### src/rtl/branch_ctrl_if.sv
// branch_ctrl_if: ID/EX control-hazard signal bundle for branch_ctrl.
// master = pipeline side (drives ID/EX information, receives redirect/flush),
// slave  = branch_ctrl itself.
interface branch_ctrl_if;
    // ID stage
    logic        i_id_valid;
    logic [31:0] i_id_pc;
    logic        i_id_is_branch;
    logic        i_id_is_jal;
    logic [31:0] i_id_target;
    logic        i_stall;
    // EX stage
    logic        i_ex_valid;
    logic [31:0] i_ex_pc;
    logic        i_ex_is_branch;
    logic        i_ex_is_jalr;
    logic        i_ex_pc_sel;
    logic        i_ex_pred_taken;
    logic [31:0] i_ex_target;
    logic [31:0] i_ex_pc_plus4;
    // Controller outputs
    logic        o_id_pred_taken;
    logic        o_redirect;
    logic [31:0] o_redirect_pc;
    logic        o_flush_ifid;
    logic        o_flush_idex;
    logic [31:0] o_br_cnt;
    logic [31:0] o_misp_cnt;

    modport master (
        output i_id_valid, i_id_pc, i_id_is_branch, i_id_is_jal, i_id_target, i_stall,
        output i_ex_valid, i_ex_pc, i_ex_is_branch, i_ex_is_jalr, i_ex_pc_sel,
        output i_ex_pred_taken, i_ex_target, i_ex_pc_plus4,
        input  o_id_pred_taken, o_redirect, o_redirect_pc, o_flush_ifid, o_flush_idex,
        input  o_br_cnt, o_misp_cnt
    );

    modport slave (
        input  i_id_valid, i_id_pc, i_id_is_branch, i_id_is_jal, i_id_target, i_stall,
        input  i_ex_valid, i_ex_pc, i_ex_is_branch, i_ex_is_jalr, i_ex_pc_sel,
        input  i_ex_pred_taken, i_ex_target, i_ex_pc_plus4,
        output o_id_pred_taken, o_redirect, o_redirect_pc, o_flush_ifid, o_flush_idex,
        output o_br_cnt, o_misp_cnt
    );
endinterface

### src/rtl/branch_ctrl.sv
// branch_ctrl: control-hazard controller for the pipelined RV32I core.
// Predicts direction in ID, resolves in EX, drives PC redirect and pipeline
// flushes, and keeps saturating resolved-branch / mispredict counters.
// Optional 2-bit branch history table built when BRANCH_CTRL_BHT_EN is
// defined; otherwise conditional branches are statically predicted not-taken.
module branch_ctrl #(
    parameter int unsigned BHT_IDX_W = 6
) (
    input logic         i_clk,
    input logic         i_rst_n,
    branch_ctrl_if.slave bus
);

    logic        pred_bit;
    logic        id_pred;
    logic        ex_misp;
    logic        ex_br_ev;
    logic        id_redir;
    logic [31:0] br_cnt_d,   br_cnt_q;
    logic [31:0] misp_cnt_d, misp_cnt_q;

`ifdef BRANCH_CTRL_BHT_EN
    localparam int unsigned BHT_DEPTH = 1 << BHT_IDX_W;

    logic [1:0]           bht_q [BHT_DEPTH];
    logic                 upd_vld_d,   upd_vld_q;
    logic                 upd_taken_d, upd_taken_q;
    logic [BHT_IDX_W-1:0] upd_idx_d,   upd_idx_q;
    logic [BHT_IDX_W-1:0] id_idx;
    logic [1:0]           upd_old;
    logic [1:0]           upd_new;

    // Move a 2-bit counter one step toward the outcome, saturating at 00/11.
    function automatic logic [1:0] sat_step(input logic [1:0] cnt, input logic taken);
        logic [1:0] res;
        res = cnt;
        if (taken) begin
            if (cnt != 2'b11) res = cnt + 2'd1;
        end else begin
            if (cnt != 2'b00) res = cnt - 2'd1;
        end
        return res;
    endfunction

    // Capture resolving branches, compute the pending entry value and the
    // ID-side prediction bit with bypass from the pending update.
    always_comb begin
        id_idx      = bus.i_id_pc[BHT_IDX_W+1:2];
        upd_vld_d   = bus.i_ex_valid & bus.i_ex_is_branch;
        upd_idx_d   = bus.i_ex_pc[BHT_IDX_W+1:2];
        upd_taken_d = bus.i_ex_pc_sel;
        upd_old     = bht_q[upd_idx_q];
        upd_new     = sat_step(upd_old, upd_taken_q);
        if (upd_vld_q && (id_idx == upd_idx_q)) begin
            pred_bit = upd_new[1];
        end else begin
            pred_bit = bht_q[id_idx][1];
        end
    end

    // Table write one cycle after resolution; reset reinitialises every entry
    // to weakly not-taken and drops any pending write.
    always_ff @(posedge i_clk) begin
        if (!i_rst_n) begin
            for (int unsigned i = 0; i < BHT_DEPTH; i++) begin
                bht_q[i[BHT_IDX_W-1:0]] <= 2'b01;
            end
            upd_vld_q   <= 1'b0;
            upd_idx_q   <= '0;
            upd_taken_q <= 1'b0;
        end else begin
            if (upd_vld_q) begin
                bht_q[upd_idx_q] <= upd_new;
            end
            upd_vld_q   <= upd_vld_d;
            upd_idx_q   <= upd_idx_d;
            upd_taken_q <= upd_taken_d;
        end
    end
`else
    logic [BHT_IDX_W-1:0] unused_id_idx;

    // Static predict-not-taken for conditional branches.
    always_comb begin
        pred_bit = 1'b0;
    end

    assign unused_id_idx = bus.i_id_pc[BHT_IDX_W+1:2];
`endif

    // Full PCs are only partly consumed (index bits, or nothing without a table).
    logic unused_pc_bits;
    assign unused_pc_bits = ^{bus.i_id_pc, bus.i_ex_pc};

    // Prediction, resolution and redirect/flush selection; EX mispredict wins.
    always_comb begin
        id_pred  = bus.i_id_valid & (bus.i_id_is_jal | (bus.i_id_is_branch & pred_bit));
        ex_br_ev = bus.i_ex_valid & bus.i_ex_is_branch;
        ex_misp  = bus.i_ex_valid &
                   ((bus.i_ex_is_branch & (bus.i_ex_pc_sel ^ bus.i_ex_pred_taken)) |
                    bus.i_ex_is_jalr);
        id_redir = id_pred & ~bus.i_stall & ~ex_misp;

        bus.o_id_pred_taken = id_pred;
        bus.o_redirect      = 1'b0;
        bus.o_redirect_pc   = bus.i_ex_pc_plus4;
        bus.o_flush_ifid    = 1'b0;
        bus.o_flush_idex    = 1'b0;

        if (ex_misp) begin
            bus.o_redirect    = 1'b1;
            bus.o_redirect_pc = bus.i_ex_pc_sel ? bus.i_ex_target : bus.i_ex_pc_plus4;
            bus.o_flush_ifid  = 1'b1;
            bus.o_flush_idex  = 1'b1;
        end else if (id_redir) begin
            bus.o_redirect    = 1'b1;
            bus.o_redirect_pc = bus.i_id_target;
            bus.o_flush_ifid  = 1'b1;
        end
    end

    // Saturating next-count for both statistics counters.
    always_comb begin
        br_cnt_d   = br_cnt_q;
        misp_cnt_d = misp_cnt_q;
        if (ex_br_ev && (br_cnt_q != '1)) begin
            br_cnt_d = br_cnt_q + 32'd1;
        end
        if (ex_misp && (misp_cnt_q != '1)) begin
            misp_cnt_d = misp_cnt_q + 32'd1;
        end
    end

    // Counter registers.
    always_ff @(posedge i_clk) begin
        if (!i_rst_n) begin
            br_cnt_q   <= '0;
            misp_cnt_q <= '0;
        end else begin
            br_cnt_q   <= br_cnt_d;
            misp_cnt_q <= misp_cnt_d;
        end
    end

    assign bus.o_br_cnt   = br_cnt_q;
    assign bus.o_misp_cnt = misp_cnt_q;

endmodule
### src/flat_wrapper.sv
// flat-port wrapper written by rule: the top's interface ports become plain ports
module branch_ctrl_flat 
#(
    parameter int unsigned BHT_IDX_W = 6
)
  (i_clk, i_rst_n, bus_i_id_valid, bus_i_id_pc, bus_i_id_is_branch, bus_i_id_is_jal, bus_i_id_target, bus_i_stall, bus_i_ex_valid, bus_i_ex_pc, bus_i_ex_is_branch, bus_i_ex_is_jalr, bus_i_ex_pc_sel, bus_i_ex_pred_taken, bus_i_ex_target, bus_i_ex_pc_plus4, bus_o_id_pred_taken, bus_o_redirect, bus_o_redirect_pc, bus_o_flush_ifid, bus_o_flush_idex, bus_o_br_cnt, bus_o_misp_cnt);
  branch_ctrl_if bus_i ();
  input logic i_clk;
  input logic i_rst_n;
  input wire logic [$bits(bus_i.i_id_valid)-1:0] bus_i_id_valid;
  input wire logic [$bits(bus_i.i_id_pc)-1:0] bus_i_id_pc;
  input wire logic [$bits(bus_i.i_id_is_branch)-1:0] bus_i_id_is_branch;
  input wire logic [$bits(bus_i.i_id_is_jal)-1:0] bus_i_id_is_jal;
  input wire logic [$bits(bus_i.i_id_target)-1:0] bus_i_id_target;
  input wire logic [$bits(bus_i.i_stall)-1:0] bus_i_stall;
  input wire logic [$bits(bus_i.i_ex_valid)-1:0] bus_i_ex_valid;
  input wire logic [$bits(bus_i.i_ex_pc)-1:0] bus_i_ex_pc;
  input wire logic [$bits(bus_i.i_ex_is_branch)-1:0] bus_i_ex_is_branch;
  input wire logic [$bits(bus_i.i_ex_is_jalr)-1:0] bus_i_ex_is_jalr;
  input wire logic [$bits(bus_i.i_ex_pc_sel)-1:0] bus_i_ex_pc_sel;
  input wire logic [$bits(bus_i.i_ex_pred_taken)-1:0] bus_i_ex_pred_taken;
  input wire logic [$bits(bus_i.i_ex_target)-1:0] bus_i_ex_target;
  input wire logic [$bits(bus_i.i_ex_pc_plus4)-1:0] bus_i_ex_pc_plus4;
  output wire logic [$bits(bus_i.o_id_pred_taken)-1:0] bus_o_id_pred_taken;
  output wire logic [$bits(bus_i.o_redirect)-1:0] bus_o_redirect;
  output wire logic [$bits(bus_i.o_redirect_pc)-1:0] bus_o_redirect_pc;
  output wire logic [$bits(bus_i.o_flush_ifid)-1:0] bus_o_flush_ifid;
  output wire logic [$bits(bus_i.o_flush_idex)-1:0] bus_o_flush_idex;
  output wire logic [$bits(bus_i.o_br_cnt)-1:0] bus_o_br_cnt;
  output wire logic [$bits(bus_i.o_misp_cnt)-1:0] bus_o_misp_cnt;
  assign bus_i.i_id_valid = bus_i_id_valid;
  assign bus_i.i_id_pc = bus_i_id_pc;
  assign bus_i.i_id_is_branch = bus_i_id_is_branch;
  assign bus_i.i_id_is_jal = bus_i_id_is_jal;
  assign bus_i.i_id_target = bus_i_id_target;
  assign bus_i.i_stall = bus_i_stall;
  assign bus_i.i_ex_valid = bus_i_ex_valid;
  assign bus_i.i_ex_pc = bus_i_ex_pc;
  assign bus_i.i_ex_is_branch = bus_i_ex_is_branch;
  assign bus_i.i_ex_is_jalr = bus_i_ex_is_jalr;
  assign bus_i.i_ex_pc_sel = bus_i_ex_pc_sel;
  assign bus_i.i_ex_pred_taken = bus_i_ex_pred_taken;
  assign bus_i.i_ex_target = bus_i_ex_target;
  assign bus_i.i_ex_pc_plus4 = bus_i_ex_pc_plus4;
  assign bus_o_id_pred_taken = bus_i.o_id_pred_taken;
  assign bus_o_redirect = bus_i.o_redirect;
  assign bus_o_redirect_pc = bus_i.o_redirect_pc;
  assign bus_o_flush_ifid = bus_i.o_flush_ifid;
  assign bus_o_flush_idex = bus_i.o_flush_idex;
  assign bus_o_br_cnt = bus_i.o_br_cnt;
  assign bus_o_misp_cnt = bus_i.o_misp_cnt;
  branch_ctrl #(.BHT_IDX_W(BHT_IDX_W)) u_core (.i_clk(i_clk), .i_rst_n(i_rst_n), .bus(bus_i));
endmodule
### config.mk
export PLATFORM = asap7
export DESIGN_NAME = branch_ctrl_flat
export DESIGN_NICKNAME = d
export VERILOG_FILES = /design/src/rtl/branch_ctrl_if.sv /design/src/rtl/branch_ctrl.sv /design/src/flat_wrapper.sv
export SDC_FILE = /design/constraint.sdc
export NUM_CORES = 1
export LEC_CHECK = 0
export ABC_CLOCK_PERIOD_IN_PS = 650
export BUFFER_PORTS_ARGS = -buffer_cell BUFx4_ASAP7_75t_R
export CORE_ASPECT_RATIO = 0.7
export CORE_UTILIZATION = 46
export CORNER = WC
export DETAILED_ROUTE_END_ITERATION = 16
export GPL_TIMING_DRIVEN = 1
export PLACE_DENSITY_LB_ADDON = 0.1
export SKIP_CTS_REPAIR_TIMING = 1
export SLEW_MARGIN = 15
export SYNTH_ARGS = -nofsm -noshare
export SYNTH_HDL_FRONTEND = slang
export SYNTH_SLANG_ARGS = --single-unit
### constraint.sdc
# times in ps, capacitances in fF
create_clock -name i_clk -period 650 [get_ports i_clk]
set_input_delay 130 -clock i_clk [delete_from_list [all_inputs] [get_ports i_clk]]
set_output_delay 130 -clock i_clk [all_outputs]
set_load 1 [all_outputs]
==> results of run 1 <==
==> where the power goes <==
group / switching (W) / internal (W) / total [W]
logic: 0.0000149 / 0.0000297 / 0.0000457
clock network: 0.0000339 / 0.0000442 / 0.0000782
registers: 0.000000590 / 0.0000921 / 0.0000928
==> cells in the final DEF (no fill, tap or decap), types with 11 or more instances in the layout <==
master,synthesis,routed
BUFx4_ASAP7_75t_R,0,214
OAI21x1_ASAP7_75t_R,29,29
AND2x2_ASAP7_75t_R,16,16
OR3x1_ASAP7_75t_R,35,35
AND3x1_ASAP7_75t_R,22,22
NAND2x1_ASAP7_75t_R,16,16
DFFHQNx1_ASAP7_75t_R,64,64
INVx1_ASAP7_75t_R,70,70
OR2x2_ASAP7_75t_R,11,11
OR5x1_ASAP7_75t_R,13,13
XNOR2x2_ASAP7_75t_R,11,11
OR4x1_ASAP7_75t_R,32,32
OA22x2_ASAP7_75t_R,32,32
OA21x2_ASAP7_75t_R,34,34
OA211x2_ASAP7_75t_R,19,19
==> final cells by class <==
class / instances / share of cell area (%)
Sequential cell: 64 / 23.0
Inverter: 70 / 3.78
Clock buffer: 13 / 2.27
Timing Repair Buffer: 214 / 26.8
Clock inverter: 3 / 0.270
Tap cell: 68 / 2.45
Multi-Input combinational cell: 308 / 41.4
==> stage by stage <==
| stage | power [W] | util [%] | cells | setup WS [ps] | area (sq um) |
|---|---|---|---|---|---|
| global placement | 0.000142 | 64.0 | 724 | 26.6 | 79.0 |
| floorplan | 0.000117 | - | 484 | 84.8 | 58.6 |
| finish | 0.000217 | 65.7 | 740 | 26.5 | 81.1 |
| CTS | 0.000217 | 65.7 | 740 | 23.0 | 81.1 |
| global route | 0.000221 | 65.7 | 740 | 9.95 | 81.1 |
| detailed placement | 0.000143 | 64.0 | 724 | 24.1 | 79.0 |
==> cells in the mapped netlist <==
cell type / n
OAI21x1_ASAP7_75t_R: 29
OA21x2_ASAP7_75t_R: 34
DFFHQNx1_ASAP7_75t_R: 64
AND3x1_ASAP7_75t_R: 22
OR2x4_ASAP7_75t_R: 1
NOR3x1_ASAP7_75t_R: 4
AO21x1_ASAP7_75t_R: 4
OR4x2_ASAP7_75t_R: 4
OAI22x1_ASAP7_75t_R: 1
XNOR2x2_ASAP7_75t_R: 11
BUFx3_ASAP7_75t_R: 8
AOI211x1_ASAP7_75t_R: 2
AOI21x1_ASAP7_75t_R: 8
BUFx6f_ASAP7_75t_R: 2
INVx1_ASAP7_75t_R: 70
NAND2x1_ASAP7_75t_R: 16
OR2x2_ASAP7_75t_R: 11
OR4x1_ASAP7_75t_R: 32
NOR2x1_ASAP7_75t_R: 7
OR5x1_ASAP7_75t_R: 13
AOI22x1_ASAP7_75t_R: 1
XOR2x2_ASAP7_75t_R: 1
AND2x2_ASAP7_75t_R: 16
OA211x2_ASAP7_75t_R: 19
AND4x1_ASAP7_75t_R: 4
OR3x1_ASAP7_75t_R: 35
BUFx2_ASAP7_75t_R: 32
XNOR2x1_ASAP7_75t_R: 1
OA22x2_ASAP7_75t_R: 32
==> sequential cells by signal, summed over array words and instances, names as in the netlist <==
register / cells
u_core.bus.o_misp_cnt: 32
u_core.bus.o_br_cnt: 32
==> path summary, 6_finish.rpt <==
kind,start,end,slack [ps],cells after the start
worst min register to register,u_core.bus.o_misp_cnt[31],u_core.bus.o_misp_cnt[31],88,1
worst min-delay path,u_core.bus.o_misp_cnt[31],u_core.bus.o_misp_cnt[31],88,1
worst max-delay path,bus_i_ex_valid,bus_o_redirect_pc[26],26,9
worst max register to register,u_core.bus.o_br_cnt[1],u_core.bus.o_br_cnt[31],84,6
==> routing by layer <==
| layer | global-route usage [%] | vias up | share of wire, % |
|---|---|---|---|
| M7 | 0 | - | 0 |
| M6 | 0 | 0 | 0 |
| M5 | 3.11 | 0 | 3.9 |
| M4 | 7.75 | 104 | 18 |
| M3 | 19.5 | 448 | 44 |
| M2 | 22.3 | 2699 | 34 |
| M1 | - | 2072 | - |
==> logic make-up after synthesis <==
logic type | synth area share (%)
AO/OA/AOI/OAI | 26.7
XOR/XNOR | 3.58
flip-flops | 31.9
AND/OR/NAND/NOR | 26.9
buffers and inverters | 10.9
==> results.txt, run 1 <==
The flow ran to the end, and the final reports show no timing, DRC or antenna violations. The register area is 18.7 sq um. The M4 layer wire length in the routed design is 279 um. The synthesized netlist contains 29 unique library cells. Port buffering added 205 buffers. The signal on the critical path passes through BUFx4 -> AND2x2 -> AOI22x1 -> INVx1 -> OR3x1 -> BUFx3 -> OA22x2 -> OA21x2 -> BUFx4. Across the run, the number of max-cap violations was 0.

The area inside the core boundary is 123 sq um. The number of vias per cell after detailed routing came out at 7.19. The tree is rooted in a BUFx4_ASAP7_75t_R. Adding up every negative setup slack in the final design gives 0 ps. After synthesis the netlist holds a flip-flop and latch count of 64. The tree built by TritonCTS fans out to 64 sinks.

The first global-routing pass estimated 2.52 mm of wire. The site row count is 34. The fmax came out at 1600 MHz. The analysis attributes to cell leakage a power of 1250 nW. The detailed-route wire length is 1.59 mm. The clock-pin slew on the worst setup and hold paths came out at 32 ps. Among the stages of the critical path, the cell type that occurs most often is BUFx4_ASAP7_75t_R.

The number of design-rule violations left by the first detailed-router iteration is 104. The share of synthesized area in the top cell type comes to 31.9%. The maximum VDD drop is 0.000885 V. The die span in x is 15.5 um.

The number of buffers between clock root and the deepest sink came out at 2. The family with the most delay on the worst path is buffers and inverters. The all-layer global routing usage came out at 10.7%. The number of nets with antenna violations after routing is 0. The final route contains 5323 vias. The data required time at the worst endpoint came out at 520 ps.

The layout has 672 filler cells. The transition at the pin with the smallest max-transition slack came out at 177 ps. For this run, the number of Yosys warnings is 1. The post-synthesis instance area is 58.6 sq um. STA classifies the critical path startpoint as a primary input. The die height is 11.4 um. The initial core utilization came out at 47.5%. The number of buffers and inverters on the critical path is 4. In the detailed route, the total length drawn on M3 is 704 um. The path category of the worst min-delay check is reg2reg. The die area is 177 sq um. At the worst endpoint, the arrival time is 494 ps. The total congestion overflow is 0. The final RePlAce weighted congestion came out at 0.599. The largest total area in the synthesized netlist belongs to DFFHQNx1_ASAP7_75t_R.

The level count of the clock H-tree is 3. The wire length on M2 came out at 542 um. The count of mapped cells out of synthesis came out at 484. In the final design database the tool counted 838 nets. Setup repair after global routing left no endpoint under its margin. The detailed placement HPWL came out at 1.31 mm. The post-route worst hold slack is 88.3 ps. On the worst path, the slowest cell contributes a delay of 59 ps. For this design, the slowest cell found on the critical path is OR3x1_ASAP7_75t_R. For this design the ratio of total power to cell area is 2670 nW/um^2.

The iteration count of the initial detailed-routing pass came out at 4. The TritonCTS clock tree is done. The max-slew violation total from the final report came to 0. Pin placement for this block handled 271 I/O pins. Ranked by total cell area, the synthesized netlist is headed by DFFHQNx1_ASAP7_75t_R, OA22x2_ASAP7_75t_R, OA21x2_ASAP7_75t_R. The worst relative slew slack came out at 44.7%. The clock insertion delay at the later pin of the skew report is 90 ps. The sequential cell area fraction in the yosys report came out at 31.9%. The hold violation total from the final report came to 0. The number of global-route vias before repair is 5212. The fraction of the cycle the final worst path needs is 95.9%. The number of CTS-inserted buffers came out at 9. The kind of end point of the critical path is a primary output.

The shortest period the worst path allows came out at 624 ps. The number of antenna cells inserted is 0. The start-to-end type of the worst setup path is in2out. The multi-input logic area came out at 33.5 sq um. The post-synthesis area per instance came out at 0.121 sq um. Dividing the detail-routed wire length by the instance count gives 2.14 um. The count of unresolved DRC violations after routing is 0. The final number of setup-violating endpoints came out at 0. From synthesis to final layout, the design area changed by 38.4%. The maximum number of pins on one net before global-route repair came out at 59. The fraction of layout instances using a drive strength above 1 is 53.4%. Counting every net in the synthesized netlist gives 655. The final clock skew is 7.83 ps. The highest net fanout along the worst path is 16.
Note: power is estimated with default switching activity, not from simulation.
==> inputs of run 2 (changes only) <==
--- a/config.mk
+++ b/config.mk
@@ -12,7 +12,7 @@
 export CORNER = WC
 export DETAILED_ROUTE_END_ITERATION = 16
 export GPL_TIMING_DRIVEN = 1
-export PLACE_DENSITY_LB_ADDON = 0.1
+export PLACE_DENSITY = 0.83
 export SKIP_CTS_REPAIR_TIMING = 1
 export SLEW_MARGIN = 15
 export SYNTH_ARGS = -nofsm -noshare
==> results.txt, run 2 (synthesized netlist as in run 1, its figures left out) <==
The detailed router finished its first iteration with 103 violations. Once layout is complete, the utilization of the core stands at 65.6%. The number of nets at the end of the flow came out at 838. The number of buffers and inverters on the critical path came out at 4. The floorplan has 34 rows. The most frequent cell on the critical path is BUFx4_ASAP7_75t_R. The setup TNS came out at 0 ps. The number of port buffers is 205. The number of vias per cell after detailed routing came out at 7.09. The number of cells on the worst reg-to-reg path is 6. Final hold analysis gives a worst-case slack of 87.4 ps. The detailed-route wire length came out at 1.58 mm. The most critical setup path has its startpoint at bus_i_ex_valid. The portion of total power attributed to sequential cells is 43.9%. The TritonCTS clock tree is done. The stage delay of the slowest cell on the critical path is 66 ps. The detailed placement HPWL came out at 1.30 mm.

At the end of routability-driven placement, the weighted congestion stood at 0.586. The shortest period the worst path allows came out at 628 ps. For this design the top-level I/O count stands at 271. In this run the most critical hold path is launched from u_core.bus.o_br_cnt[31]. The number of CTS-inserted buffers came out at 9. On the final layout, the worst clock skew is 6.29 ps. Across every metal layer, demand over resource in global routing totals 10.7%. The worst setup path is of the in2out kind. Of the total power, the clock network draws 34.5%. The later pin in the worst-skew pair is clocked with a latency of 89 ps. The worst pin sits at a relative slew slack of 45.0%. In this run the register-to-register setup slack is 86 ps. The minimum setup slack after placement is 16.6 ps. The max-slew violation total from the final report came to 0. The floorplan step defined a core boundary enclosing 123 sq um. The layout filler cell count is 648.

The signed area change from the synthesized netlist to the final layout is 38.2%. The count of unresolved DRC violations after routing came out at 0. The number of clock sinks is 64. The maximum VDD drop is 0.00110 V. Across the run, the number of max-cap violations was 0. For this run the aggregate overflow at the end of global routing stands at 0. The highest net fanout along the worst path is 32. The data required time at the worst endpoint is 520 ps. In this run the critical register-to-register path is launched from u_core.bus.o_br_cnt[1]. Traced cell by cell, the critical path runs through BUFx4 -> AND2x2 -> AOI22x1 -> INVx1 -> OR3x1 -> NAND2x1 -> BUFx6f -> OA21x2 -> BUFx4. The kind of end point of the critical path is a primary output. The post-route netlist has 53.4% of its cells at a drive strength greater than 1. Leaving out fill and tap cells, the most frequent cell in the layout is BUFx4_ASAP7_75t_R. The flow ran to the end, and the final reports show no timing, DRC or antenna violations.

The level count of the clock H-tree came out at 3. The combinational share of power came out at 21.6%. The summed area of non-filler cells in the final layout came out at 80.9 sq um. The endpoint of the lowest-slack register-to-register path is u_core.bus.o_br_cnt[31]. The cell area after placement is 79.0 sq um.

The initial core utilization is 47.5%. The die area came out at 177 sq um. The number of nets with antenna violations after routing came out at 0. The maximum number of pins on one net before global-route repair came out at 59. The root buffer cell chosen for the clock tree is BUFx4_ASAP7_75t_R. The die height is 11.4 um. Grouping stages by cell kind, the critical path spends the most delay in buffers and inverters.

The net switching power of the design is 0.0000470 W. Setup repair after global routing left no endpoint under its margin. For this run, the detailed router's first-pass iteration total came to 4. The number of global-route vias before repair came out at 5148. The transition at the pin with the smallest max-transition slack is 176 ps.

The leakage component of the power came out at 1240 nW. Along the worst hold path, the cell count comes to 1. The worst setup path is launched from a primary input.

The internal power summed over all cells is 0.000164 W. The worst path setup slack after routing is 22.0 ps. The die span in x came out at 15.5 um.

The fraction of the cycle the final worst path needs is 96.6%. The top cell types in the final layout, fill and taps aside, are BUFx4_ASAP7_75t_R, INVx1_ASAP7_75t_R, DFFHQNx1_ASAP7_75t_R. The first global-routing pass estimated 2.50 mm of wire. The power density normalized to cell area is 2620 nW/um^2.

The clock-pin slew on the worst setup and hold paths came out at 31 ps. The detailed-route wire length per cell came out at 2.14 um. The path class of the tightest hold or removal check is reg2reg. At the worst endpoint, the arrival time is 498 ps.

The hold violation total from the final report is 0. The number of buffers between clock root and the deepest sink came out at 2. The via count of the routed design came out at 5241. The switching share of power came out at 22.2%. The fmax is 1590 MHz. For hold timing, the worst endpoint is u_core.bus.o_br_cnt[31]. The largest individual stage delay along the critical path comes from the cell OR3x1_ASAP7_75t_R. Setup violations remaining at the end of the flow were counted as 0. The number of antenna cells inserted came out at 0.
run 2: cell count changes in the layout (fill, tap and decap cells not counted), sizes merged:
cell | before | now
BUF | 227 | 228
INV | 73 | 71
run 2: worst max path at each step:
stage	end	slack [ps]	cells past startpoint
3_3_place_gp	bus_o_redirect_pc[29]	19	9
2_1_floorplan	bus_o_redirect_pc[10]	85	7
4_1_cts	bus_o_redirect_pc[27]	15	9
6_report	bus_o_redirect_pc[12]	22	9
5_1_grt	bus_o_redirect_pc[7]	7	9
3_5_place_dp	bus_o_redirect_pc[7]	17	9
run 2: final cells by class:
cell class	instances	area (sq um)	share of cell area (%)
inverter	70	3.06	3.78
multi-input combinational	308	33.5	41.4
tap	68	1.98	2.45
timing repair buffer	214	21.8	26.9
clock buffer	14	1.82	2.25
sequential	64	18.7	23.1
clock inverter	1	0.0729	0.0901
run 2: power groups by stage:
stage               clock (W)  combinational (W)  sequential [W]
floorplan                   0          0.0000201       0.0000965
global placement            0          0.0000454       0.0000965
detailed placement          0          0.0000458       0.0000965
CTS                 0.0000737          0.0000459       0.0000930
global route        0.0000765          0.0000474       0.0000929
finish              0.0000730          0.0000457       0.0000930
run 2: through the flow:
stage	cells	total power, W
3_3_place_gp	724	0.000142
2_1_floorplan	484	0.000117
4_1_cts	739	0.000213
3_5_place_dp	724	0.000142
6_report	739	0.000212
5_1_grt	739	0.000217
run 2: metal layers:
layer	vias to the layer above	track usage [%]	wire, um
M7	-	0	0
M6	0	0	0
M5	0	3.57	74
M4	94	8.02	278
M3	429	19.2	685
M2	2646	21.9	541
M1	2072	-	-
==> inputs of run 3 (changes only) <==
--- a/config.mk
+++ b/config.mk
@@ -7,7 +7,7 @@
 export LEC_CHECK = 0
 export ABC_CLOCK_PERIOD_IN_PS = 650
 export BUFFER_PORTS_ARGS = -buffer_cell BUFx4_ASAP7_75t_R
-export CORE_ASPECT_RATIO = 0.7
+export CORE_ASPECT_RATIO = 1.25
 export CORE_UTILIZATION = 46
 export CORNER = WC
 export DETAILED_ROUTE_END_ITERATION = 16
==> results.txt, run 3 (synthesized netlist as in run 1, its figures left out) <==
The flow ran to the end, and the final reports show no timing, DRC or antenna violations. The critical path is of the in2out type. After detailed routing, the wire length on M2 is 490 um. The initial core utilization is 47.0%.

The shortest period the worst path allows came out at 627 ps. The switching share of power is 22.6%. Tracing the worst setup path back leads to its startpoint at bus_i_ex_valid.

For this run the aggregate overflow at the end of global routing stands at 0. Buffers placed on the I/O ports in this run total 205. The number of buffers and inverters on the critical path is 4. The fraction of the cycle the final worst path needs came out at 96.4%.

Setup violations remaining at the end of the flow were counted as 0. The analysis attributes to cell leakage a power of 1240 nW. The max-slew violation total from the final report is 0.

Internal power comes to 0.000160 W. The level count of the clock H-tree came out at 3. The net switching power of the design came out at 0.0000472 W. The die span in x is 12.1 um. The maximum number of pins on one net before global-route repair is 59. The final total power is 0.000209 W. The library cell used most frequently in the layout, excluding fill and tap cells, is BUFx4_ASAP7_75t_R. The top-level port count is 271. On the critical path, the stage with the largest delay is an instance of OR3x1_ASAP7_75t_R. Measured against its own limit, the worst slew margin works out to 44.4%.

The final clock skew came out at 6.38 ps. The TritonCTS clock tree is done. The library cells used most frequently in the layout, excluding fill and tap cells, are BUFx4_ASAP7_75t_R, INVx1_ASAP7_75t_R, DFFHQNx1_ASAP7_75t_R. The final RePlAce weighted congestion came out at 0.636. The number of vias per cell after detailed routing came out at 6.86. The iteration count of the initial detailed-routing pass is 6. STA classifies the critical path startpoint as a primary input. The detailed-route wire length came out at 1.61 mm. In the detailed route, the total length drawn on M3 is 750 um. After the first detailed-routing iteration, the DRC count stood at 171.

The all-layer global routing usage is 11.1%. The worst reg-to-reg setup slack came out at 86 ps. The number of CTS-inserted buffers came out at 9. The detailed placement HPWL is 1.32 mm. The min-delay analysis places its worst path in the category reg2reg.

The detailed-route wire length per cell came out at 2.11 um. The tool flagged a number of max-cap violations equal to 0. The multi-input logic area is 33.5 sq um. The post-route worst hold slack is 84.7 ps. The tree is rooted in a BUFx4_ASAP7_75t_R.

The site row count is 46. The fraction of layout instances using a drive strength above 1 is 53.3%. The number of global-route vias before repair was 5333. STA puts the critical path data arrival time at 497 ps. The placed instance count is 746. The hold violation total from the final report is 0. The clock-pin slew on the worst setup and hold paths came out at 32 ps.

The maximum VDD drop came out at 0.00124 V. The transition at the pin with the smallest max-transition slack is 178 ps. The via count of the routed design is 5225. Broken down by cell family, the worst path's largest delay share belongs to buffers and inverters. The register area is 18.7 sq um.

Routed signal wires occupy layers up through M5. After the flow finishes, the layout carries non-filler instances totaling 762. The most frequent cell on the critical path is BUFx4_ASAP7_75t_R. CTS saw 64 sinks.

The count of unresolved DRC violations after routing came out at 0. The clock network burns 33.5% of the power. For this run, the top clock speed supported by timing is 1600 MHz. The core occupancy in the finished layout came out at 65.2%. The number of antenna cells inserted is 0. The highest net fanout along the worst path came out at 32. The portion of total power attributed to sequential cells is 44.5%. The area inside the core boundary is 125 sq um. In this run the most critical hold path is launched from u_core.bus.o_br_cnt[31].

After detailed routing, the M4 layer carries 272 um of wire. The signed area change from the synthesized netlist to the final layout is 38.9%. For the worst-skew pair, the clock arrives at the later sink with an insertion delay of 89 ps. The stage delay of the slowest cell on the critical path came out at 58 ps. STA classifies the critical path endpoint as a primary output. The combinational share of power is 21.9%. The worst register-to-register path begins at u_core.bus.o_br_cnt[3]. The critical path goes through BUFx4 -> AND2x2 -> AOI22x1 -> INVx1 -> OR3x1 -> BUFx6f -> OA22x2 -> OA21x2 -> BUFx4. The die height came out at 14.6 um. The layout filler cell count is 679. The number of nets at the end of the flow came out at 836.

The power density normalized to cell area is 2570 nW/um^2. The die covers 177 sq um. The number of nets with antenna violations after routing is 0. Setup repair after global routing left no endpoint under its margin. The number of buffers between clock root and the deepest sink is 2. The setup TNS came out at 0 ps. The data required time at the worst endpoint came out at 520 ps. The first global-routing pass estimated 2.57 mm of wire.
run 3: changes by cell type in the layout (fill, tap and decap cells not counted), sizes merged:
| cell | previous run | this run |
|---|---|---|
| BUF | 228 | 227 |
run 3: layout make-up:
type	instances	area share (%)
well taps	92	3.30
clock inverters	1	0.0896
clock buffers	15	2.15
repair buffers	212	26.5
flip-flops and latches	64	22.9
multi-input cells	308	41.2
inverters	70	3.76
run 3: metrics by stage:
step,setup slack [ps],cell area [sq um]
after floorplan,84.8,58.6
after global placement,32.0,79.5
after detailed placement,27.3,79.5
after CTS,26.8,81.4
after global routing,8.84,81.4
final,23.2,81.4
run 3: layer usage:
metal  vias up  GRT usage, %
M1        2069             -
M2        2658          20.6
M3         418          21.2
M4          80          8.49
M5           0          4.55
M6           0             0
M7           -             0
run 3: power groups by stage:
stage,Sequential (W),Combinational [W],Clock (W)
after floorplan,0.0000965,0.0000201,0
after global placement,0.0000965,0.0000455,0
after detailed placement,0.0000965,0.0000459,0
after CTS,0.0000930,0.0000460,0.0000702
after global routing,0.0000929,0.0000476,0.0000738
final,0.0000930,0.0000458,0.0000700
run 3: worst paths after layout:
path / to / depth (start not counted)
setup / recovery: bus_o_redirect_pc[30] / 9
hold / removal: u_core.bus.o_br_cnt[31] / 1
setup reg to reg: u_core.bus.o_br_cnt[31] / 6
hold reg to reg: u_core.bus.o_br_cnt[31] / 1
